File: config.mk
export PLATFORM = ihp-sg13g2
export DESIGN_NAME = pwm_capture
export DESIGN_NICKNAME = d
export VERILOG_FILES = /design/src/rtl/pwm_capture_pkg.sv /design/src/rtl/pwm_edge_sync.sv /design/src/rtl/pwm_capture.sv
export SDC_FILE = /design/constraint.sdc
export NUM_CORES = 1
export LEC_CHECK = 0
export ABC_AREA = 1
export BUFFER_PORTS_ARGS = -buffer_cell sg13g2_buf_4
export CAP_MARGIN = 20
export CORE_MARGIN = 24
export CORE_UTILIZATION = 48
export DETAILED_ROUTE_END_ITERATION = 10
export PLACE_DENSITY = 0.7
export SYNTH_ARGS = -nofsm -noshare
export SYNTH_HDL_FRONTEND = slang
export SYNTH_SLANG_ARGS = --single-unit
File: constraint.sdc
create_clock -name clk -period 2 [get_ports clk]
set_clock_uncertainty 0.05 [all_clocks]
set_input_delay 0.1 -clock clk [delete_from_list [all_inputs] [get_ports clk]]
set_output_delay 0.1 -clock clk [all_outputs]
set_load 0.05 [all_outputs]
File: src/rtl/pwm_capture_pkg.sv
// Shared definitions for the PWM capture block and the generator side of the link:
// FSM state encodings and the default counter width.
package pwm_capture_pkg;

  localparam int PWM_CW = 9;

  typedef enum logic [1:0] {
    ST_IDLE = 2'd0,
    ST_HIGH = 2'd1,
    ST_LOW  = 2'd2
  } pwm_state_t;

endpackage

File: src/rtl/pwm_edge_sync.sv
// Two-flop synchroniser plus a delay flop for an asynchronous level input.
// Produces the synchronised level and single-cycle rise/fall strobes.
module pwm_edge_sync (
  input  logic clk,
  input  logic rst,
  input  logic d_in,
  output logic lvl,
  output logic rise,
  output logic fall
);

  logic s1_reg;
  logic s2_reg;
  logic s3_reg;

  always_ff @(posedge clk or posedge rst) begin
    if (rst) begin
      s1_reg <= 1'b0;
      s2_reg <= 1'b0;
      s3_reg <= 1'b0;
    end else begin
      s1_reg <= d_in;
      s2_reg <= s1_reg;
      s3_reg <= s2_reg;
    end
  end

  assign lvl  = s2_reg;
  assign rise = s2_reg & ~s3_reg;
  assign fall = ~s2_reg & s3_reg;

endmodule

File: src/rtl/pwm_capture.sv
// Measures high time and rise-to-rise period of an incoming PWM signal in clk cycles,
// reporting once per complete period and flagging a stuck (0 % / 100 %) input.
module pwm_capture
  import pwm_capture_pkg::*;
#(
  parameter int CW = PWM_CW
) (
  input  logic          clk,
  input  logic          rst,
  input  logic          en,
  input  logic          pwm_in,
  output logic [CW-1:0] width_out,
  output logic [CW-1:0] period_out,
  output logic          duty_valid,
  output logic          stuck,
  output logic          stuck_lvl
);

  localparam logic [CW-1:0] CNT_MAX = '1;
  localparam logic [CW-1:0] CNT_ONE = CW'(1);

  logic          lvl;
  logic          rise;
  logic          fall;
  pwm_state_t    state_reg;
  logic [CW-1:0] hcnt_reg;
  logic [CW-1:0] pcnt_reg;
  logic [CW-1:0] hcnt_inc;
  logic [CW-1:0] pcnt_inc;
  logic          pcnt_sat;

  pwm_edge_sync u_sync (
    .clk  (clk),
    .rst  (rst),
    .d_in (pwm_in),
    .lvl  (lvl),
    .rise (rise),
    .fall (fall)
  );

  // Saturating increments; pcnt_sat marks the update that would reach the ceiling.
  assign hcnt_inc = (hcnt_reg == CNT_MAX) ? CNT_MAX : hcnt_reg + CNT_ONE;
  assign pcnt_inc = (pcnt_reg == CNT_MAX) ? CNT_MAX : pcnt_reg + CNT_ONE;
  assign pcnt_sat = (pcnt_inc == CNT_MAX);

  always_ff @(posedge clk or posedge rst) begin
    if (rst) begin
      state_reg  <= ST_IDLE;
      hcnt_reg   <= '0;
      pcnt_reg   <= '0;
      width_out  <= '0;
      period_out <= '0;
      duty_valid <= 1'b0;
      stuck      <= 1'b0;
      stuck_lvl  <= 1'b0;
    end else begin
      duty_valid <= 1'b0;
      if (!en) begin
        state_reg <= ST_IDLE;
        hcnt_reg  <= '0;
        pcnt_reg  <= '0;
      end else begin
        case (state_reg)
          ST_IDLE: begin
            // The first rise only opens a period; nothing is reported from it.
            if (rise) begin
              state_reg <= ST_HIGH;
              hcnt_reg  <= CNT_ONE;
              pcnt_reg  <= CNT_ONE;
            end else if (pcnt_reg != CNT_MAX) begin
              pcnt_reg <= pcnt_inc;
              if (pcnt_sat) begin
                stuck     <= 1'b1;
                stuck_lvl <= lvl;
              end
            end
          end
          ST_HIGH: begin
            if (pcnt_sat) begin
              state_reg <= ST_IDLE;
              hcnt_reg  <= '0;
              pcnt_reg  <= '0;
              stuck     <= 1'b1;
              stuck_lvl <= 1'b1;
            end else begin
              pcnt_reg <= pcnt_inc;
              if (fall) begin
                state_reg <= ST_LOW;
              end else begin
                hcnt_reg <= hcnt_inc;
              end
            end
          end
          ST_LOW: begin
            // Rise closes the period and opens the next; it beats saturation.
            if (rise) begin
              width_out  <= hcnt_reg;
              period_out <= pcnt_reg;
              duty_valid <= 1'b1;
              stuck      <= 1'b0;
              state_reg  <= ST_HIGH;
              hcnt_reg   <= CNT_ONE;
              pcnt_reg   <= CNT_ONE;
            end else if (pcnt_sat) begin
              state_reg <= ST_IDLE;
              hcnt_reg  <= '0;
              pcnt_reg  <= '0;
              stuck     <= 1'b1;
              stuck_lvl <= 1'b0;
            end else begin
              pcnt_reg <= pcnt_inc;
            end
          end
          default: begin
            state_reg <= ST_IDLE;
            hcnt_reg  <= '0;
            pcnt_reg  <= '0;
          end
        endcase
      end
    end
  end

endmodule

==> summary.txt, run 1 <==
Clock network
  • Num CTS Buffers: 9
  • Insertion delay to the later sink of the worst-skew pair: 230 ps
  • Clk pin slew, worst setup/hold paths: 50 ps
  • Root Buffer: buf_4
  • Clk sinks: 44
  • CTS tree: done
  • Clock buffer depth: 2
  • H-tree lvl count: 3

Yosys
  • Largest family of logic cells by synthesized area: simple AND/OR/NAND/NOR gates
  • Unique masters post-synth: 24
  • Synth warnings: 1
  • Syn Nets: 236
  • Post-synthesis xor/xnor area fraction: 0.0117
  • Simple-Gate Fraction of Synth Area: 0.225
  • Synthesized area: 3730 um^2
  • Synth Register Bits: 44
  • Mapped Avg Cell Area: 16.1 um^2
  • Cells after Synth: 232
  • Multiplexer area fraction after synthesis: 0.0297
  • Compound-Gate Fraction of Synth Area: 0.102
  • Seq/Total Area, Yosys: 0.578

Timing
  • RSZ-0062 raised after global routing: false
  • Slew HR: 0.869
  • Ratio of final minimum period to clock period: 0.897
  • Slew @ Worst Pin: 328 ps
  • Final setup vio count: 0
  • Max-fanout violation count: 0
  • F_max: 558 MHz
  • Max-slew violation count: 0
  • Final min period: 1790 ps
  • Fin. Hold Viols: 0
  • Setup_tns: 0 ps

Floorplan
  • Core area: 7300 um^2
  • Row cnt: 22
  • Initial Utilization: 0.510
  • N_taps: 0
  • Die width: 136 um
  • Die ar.: 18,500 um^2
  • # IOs: 25
  • Die Y: 136 um

Global route
  • Largest net degree at the start of global routing: 9
  • Initial antenna violation count: 0
  • Grt ovf: 0
  • Global-route wire length before repair: 10,000 um
  • Vias in the first global route: 1,706
  • Total GRT Usage: 0.0484

Finish
  • Area Overhead vs Synth: 18.1%
  • # fillers: 400
  • Ant diodes: 0
  • Fraction of layout instances using a drive strength above 1: 0.172
  • Seq. cell area: 2160 um^2
  • Fin nets: 293
  • Multi-input logic area: 1370 um^2
  • Layout Cells excl Fill: 291

Detailed routing
  • Drt first pass iters: 4
  • Metal4 routed WL: 87 um
  • Vias per cell: 5.56
  • Detailed-route wire length per cell: 20.5 um
  • DRC errors left: 0
  • Via count: 1,619
  • Final ANT Viol Nets: 0
  • Metal3 wire len: 2930 um
  • Wl on Metal2: 2950 um
  • Initial DRC count: 76
  • Routed WL: 5970 um

Power and ir drop
  • P per Cell Area: 546 nW/um^2
  • Worst vdd ir: 6.67 mV
  • P_leak: 202 nW
  • Total power: 2.40 mW

Flow run
  • Max cap viols: 0

Setup path
  • CP max stage cell: dfrbpq_1
  • Cell family with most CP delay: simple AND/OR/NAND/NOR gates
  • Critical Path AT: 1840 ps
  • WP buf/inv: 2
  • Cell Chain, Critical Path: nand2_2, nor3_2, nand3_1, nor2b_2, nand3_1, nand2_1, nand2_1, nor2_2, nand3_1, nand2_2, inv_1, nor2_2, buf_1, a21oi_1
  • Critical Path RT: 2050 ps
  • CP Class: flop to flop
  • Worst-path maximum fanout: 8
  • Top cell by count, worst path: nand3_1
  • Worst Setup Start Kind: flop
  • CP Capture Type: flop
  • Slowest cell delay on critical path: 220 ps

Placement
  • Count of port buffers added during placement: 24
  • # placed instances: 267
  • Post-DP HPWL: 4480 um
  • RePlAce Congestion: 0.453

Hold path
  • Worst hold path class: input port to flop

Outcome
  • Run status: complete, no violations
[logic make-up after synthesis]
family,Yosys count
AND/OR/NAND/NOR,103
flip-flops,44
AO/OA/AOI/OAI,41
buffers and inverters,35
multiplexers,6
XOR/XNOR,3
[through the flow]
stage               area [um^2]  hold slack [ps]  worst slack, ps   util
floorplan                  3730             82.2              521      -
global placement           4160              135              209  0.569
detailed placement         4160              137              178  0.569
CTS                        4330             18.0              161  0.592
global route               4400             28.3             7.29  0.603
finish                     4400             29.9              206  0.603
[cell usage in the layout (no fill, tap or decap), types with 3 or more instances in the layout]
master and instances:
buf_4 33, buf_1 22, inv_1 35, mux2_1 5, nand2_1 32, nand3_1 6
nor3_1 3, a21oi_1 23, nor2_2 5, nand2_2 4, o21ai_1 14, dfrbpq_1 43
a22oi_1 3, nor2b_1 6, nor2_1 41
[where the power goes]
part / switching, mW / internal [mW]
registers: 0.0669 / 1.40
logic: 0.363 / 0.208
clock network: 0.191 / 0.171
total: 0.621 / 1.78
[Yosys cell counts (all sizes together)]
library cell | instances | share of area
nand4 | 1 | 0.0029
a21o | 1 | 0.0034
nand2b | 1 | 0.0024
xor2 | 1 | 0.0039
buf | 3 | 0.0058
dfrbpq | 44 | 0.58
nand2 | 36 | 0.074
xnor2 | 2 | 0.0078
nor3 | 5 | 0.016
and2 | 1 | 0.0024
mux2 | 6 | 0.030
a22oi | 3 | 0.0087
o21ai | 14 | 0.034
nor2b | 7 | 0.018
inv | 32 | 0.047
nor2 | 46 | 0.094
a21oi | 23 | 0.056
nand3 | 6 | 0.015
[path summary, 6_finish.rpt]
path	startpoint	end	slack, ps	cells after the start
worst max register to register	pcnt_reg[1]	pcnt_reg[8]	210	14
worst min-delay path	en	pcnt_reg[0]	30	3
worst max-delay path	pcnt_reg[1]	pcnt_reg[8]	210	14
max in group asynchronous	rst	hcnt_reg[8]	1170	4
min in group asynchronous	rst	duty_valid	170	2
worst min register to register	u_sync.s1_reg	u_sync.lvl	150	0
[final cells by class]
| class | instances | area share |
|---|---|---|
| multi-input cells | 153 | 0.312 |
| repair buffers | 49 | 0.123 |
| clock inverters | 4 | 0.00495 |
| inverters | 32 | 0.0400 |
| flip-flops and latches | 44 | 0.490 |
| clock buffers | 9 | 0.0297 |
[worst min-delay path: stages]
cell     delay, ps
buf_4           60
inv_1           70
a21oi_1         40
[layer usage]
layer   vias up  share of wire  track usage
Metal1      894              -            -
Metal2      705           0.49        0.113
Metal4        0          0.015            0
Metal5        -              0            0
Metal3       20           0.49       0.0836
[repair_timing]
item | CTS | global route
hold endpoints to repair | 1 | 0
setup buffers | 0 | 10
resized for setup | 0 | 1
hold buffers | 1 | 0
setup endpoints to repair | 0 | 12
Note: power is estimated with default switching activity, not from simulation.
==> run 2: changes to the inputs <==
--- a/config.mk
+++ b/config.mk
@@ -11,7 +11,7 @@
 export CORE_MARGIN = 24
 export CORE_UTILIZATION = 48
 export DETAILED_ROUTE_END_ITERATION = 10
-export PLACE_DENSITY = 0.7
+export PLACE_DENSITY_LB_ADDON = 0.25
 export SYNTH_ARGS = -nofsm -noshare
 export SYNTH_HDL_FRONTEND = slang
 export SYNTH_SLANG_ARGS = --single-unit
==> constraint.sdc (replaced) <==
create_clock -name clk -period 1.8 [get_ports clk]
set_clock_uncertainty 0.05 [all_clocks]
set_input_delay 0.09 -clock clk [delete_from_list [all_inputs] [get_ports clk]]
set_output_delay 0.09 -clock clk [all_outputs]
set_load 0.05 [all_outputs]
==> run 2 against run 1 <==
Final cell count up 0.69%. Final area up 0.99%. Count of clock-buffer cells in the layout unchanged. Register-to-register slack worse by 80 ps. Clock power up 11%. Critical endpoint is now hcnt_reg[0]. Worst setup slack worse by 76 ps. Sequential share of layout area down 0.44 points. Via count up 2.5%. Combinational power up 13%. Non-clock buffer count up 2. Largest power group unchanged. Critical path depth unchanged.
==> summary.txt, run 2 (synthesized netlist as in run 1, its figures left out) <==
Timing
  • RSZ-0062 raised after global routing: true
  • Setup_tns: 0 ps (unchanged)
  • Ratio of final minimum period to clock period: 0.928 (+0.0309)
  • Final min period: 1670 ps (-124 ps)
  • Final setup vio count: 0 (unchanged)
  • Hold slack: 33.0 ps (+3.11 ps)
  • F_max: 599 MHz (+7.4%)
  • Slack of the critical path: 130 ps (-76.2 ps)
  • Fin. Hold Viols: 0 (unchanged)
  • Slew @ Worst Pin: 336 ps (+7.66 ps)
  • Slew HR: 0.866 (-0.00305)
  • Max-slew violation count: 0 (unchanged)
  • Max-fanout violation count: 0 (unchanged)

Detailed routing
  • Vias per cell: 5.66 (+1.8%)
  • Drt first pass iters: 4 (unchanged)
  • Final ANT Viol Nets: 0 (unchanged)
  • Initial DRC count: 61 (-20%)
  • Routed WL: 6120 um (+2.5%)
  • Detailed-route wire length per cell: 20.9 um (+1.8%)
  • Via count: 1,659 (+2.5%)
  • DRC errors left: 0 (unchanged)

Finish
  • Commonest non-fill, non-tap cell in the layout: dfrbpq_1
  • Most frequent cells in the layout: 42 x dfrbpq_1, 38 x nor2_1, 35 x inv_1, 35 x buf_4, 31 x nand2_1
  • Area Overhead vs Synth: 19.3%
  • Fin nets: 295 (+0.68%)
  • Ant diodes: 0 (unchanged)
  • Fraction of layout instances using a drive strength above 1: 0.191 (+0.0193)

Clock network
  • Num CTS Buffers: 9 (unchanged)
  • Insertion delay to the later sink of the worst-skew pair: 230 ps (about the same)
  • H-tree lvl count: 3 (unchanged)
  • CTS tree: done
  • Clk sinks: 44 (unchanged)
  • Clock buffer depth: 2 (unchanged)
  • Clk pin slew, worst setup/hold paths: 50 ps (about the same)
  • Root Buffer: buf_4

Floorplan
  • Die ar.: 18,500 um^2 (unchanged)
  • Initial Utilization: 0.510 (unchanged)
  • Die width: 136 um (unchanged)
  • # IOs: 25 (unchanged)
  • N_taps: 0 (unchanged)
  • Core area: 7300 um^2 (unchanged)
  • Die Y: 136 um (unchanged)
  • Row cnt: 22 (unchanged)

Setup path
  • Critical Path RT: 1870 ps (-180 ps)
  • CP Capture Type: flop
  • Cell Chain, Critical Path: nand2_2, nor3_2, nand3_1, nor2b_2, nand3_1, nand2_1, nand2_1, nor2_2, nand2_2, nand3_1, nand2_2, buf_4, nor2_2, nor2_1
  • Critical Path AT: 1740 ps (-100 ps)
  • Slowest cell delay on critical path: 220 ps (about the same)
  • CP Class: flop to flop
  • Worst-path maximum fanout: 6 (-2)
  • CP max stage cell: dfrbpq_2
  • Worst Setup Start Kind: flop

Global route
  • Initial antenna violation count: 0 (unchanged)
  • Vias in the first global route: 1,725 (+1.1%)
  • Global-route wire length before repair: 10,100 um (+0.50%)
  • Largest net degree at the start of global routing: 9 (unchanged)
  • Grt ovf: 0 (unchanged)
  • Total GRT Usage: 0.0498 (+0.00144)

Placement
  • Post-DP HPWL: 4620 um (+3.0%)
  • Pre-CTS WS: 124 ps (-53.8 ps)
  • Count of port buffers added during placement: 24 (unchanged)
  • RePlAce Congestion: 0.461 (+1.7%)

Power and ir drop
  • Worst vdd ir: 5.01 mV (-25%)
  • P per Cell Area: 605 nW/um^2 (+11%)
  • P_leak: 202 nW (-0.13%)

Flow run
  • Max cap viols: 0 (unchanged)

Hold path
  • Worst hold path class: input port to flop

Outcome
  • Run status: complete, no violations
## run 2: changes by cell type in the layout (fill, tap and decap cells not counted), sizes merged
| cell | delta |
|---|---|
| buf | +2 |
## run 2: area by class of cell
| class | instances | area, um^2 |
|---|---|---|
| Clock inverter | 4 | 21.8 |
| Clock buffer | 9 | 131 |
| Fill cell | 387 | 2860 |
| Multi-Input combinational cell | 153 | 1390 |
| Sequential cell | 44 | 2160 |
| Inverter | 32 | 176 |
| Timing Repair Buffer | 51 | 570 |
## run 2: stage by stage
stage          cell area [um^2]  utilization  std cells  power (mW)
2_1_floorplan              3730            -        232        2.04
6_report                   4450        0.609        293        2.69
5_1_grt                    4450        0.609        293        2.82
4_1_cts                    4350        0.595        283        2.71
3_3_place_gp               4180        0.572        269        2.30
3_5_place_dp               4180        0.572        269        2.30
## run 2: final timing paths
path / slack (ps) / start / cells after the start / end
hold reg to reg: 150 / u_sync.s1_reg / 0 / u_sync.lvl
hold / removal: 30 / en / 3 / pcnt_reg[0]
min in group asynchronous: 130 / rst / 2 / state_reg[1]
setup / recovery: 130 / pcnt_reg[0] / 14 / hcnt_reg[0]
max in group asynchronous: 1110 / rst / 4 / period_out[4]
setup reg to reg: 130 / pcnt_reg[0] / 14 / hcnt_reg[0]
## run 2: critical path, delay by kind of cell, from the launching register on
| kind | cells | cell delay (ps) |
|---|---|---|
| simple gates | 13 | 1220 |
| buf+inv | 1 | 100 |
| flops | 1 | 220 |
## run 2: metal layers
metal   GRT usage  wire length, um  up-vias  part of all wire
Metal1          -                -      900                 -
Metal2      0.114             2890      742              0.47
Metal3     0.0877             3110       17              0.51
Metal4          0              121        0             0.020
Metal5          0                0        -                 0
## run 2: what timing repair did
item | 4_1_cts | 5_1_grt
gates resized for setup | 0 | 7
endpoints found under the setup margin | 0 | 20
endpoints found under the hold margin | 1 | 0
setup buffers | 0 | 10
hold buffers | 1 | 0
## run 2: power breakdown
part / internal, mW / switching (mW)
Clock: 0.190 / 0.214
Combinational: 0.239 / 0.407
Sequential: 1.56 / 0.0796
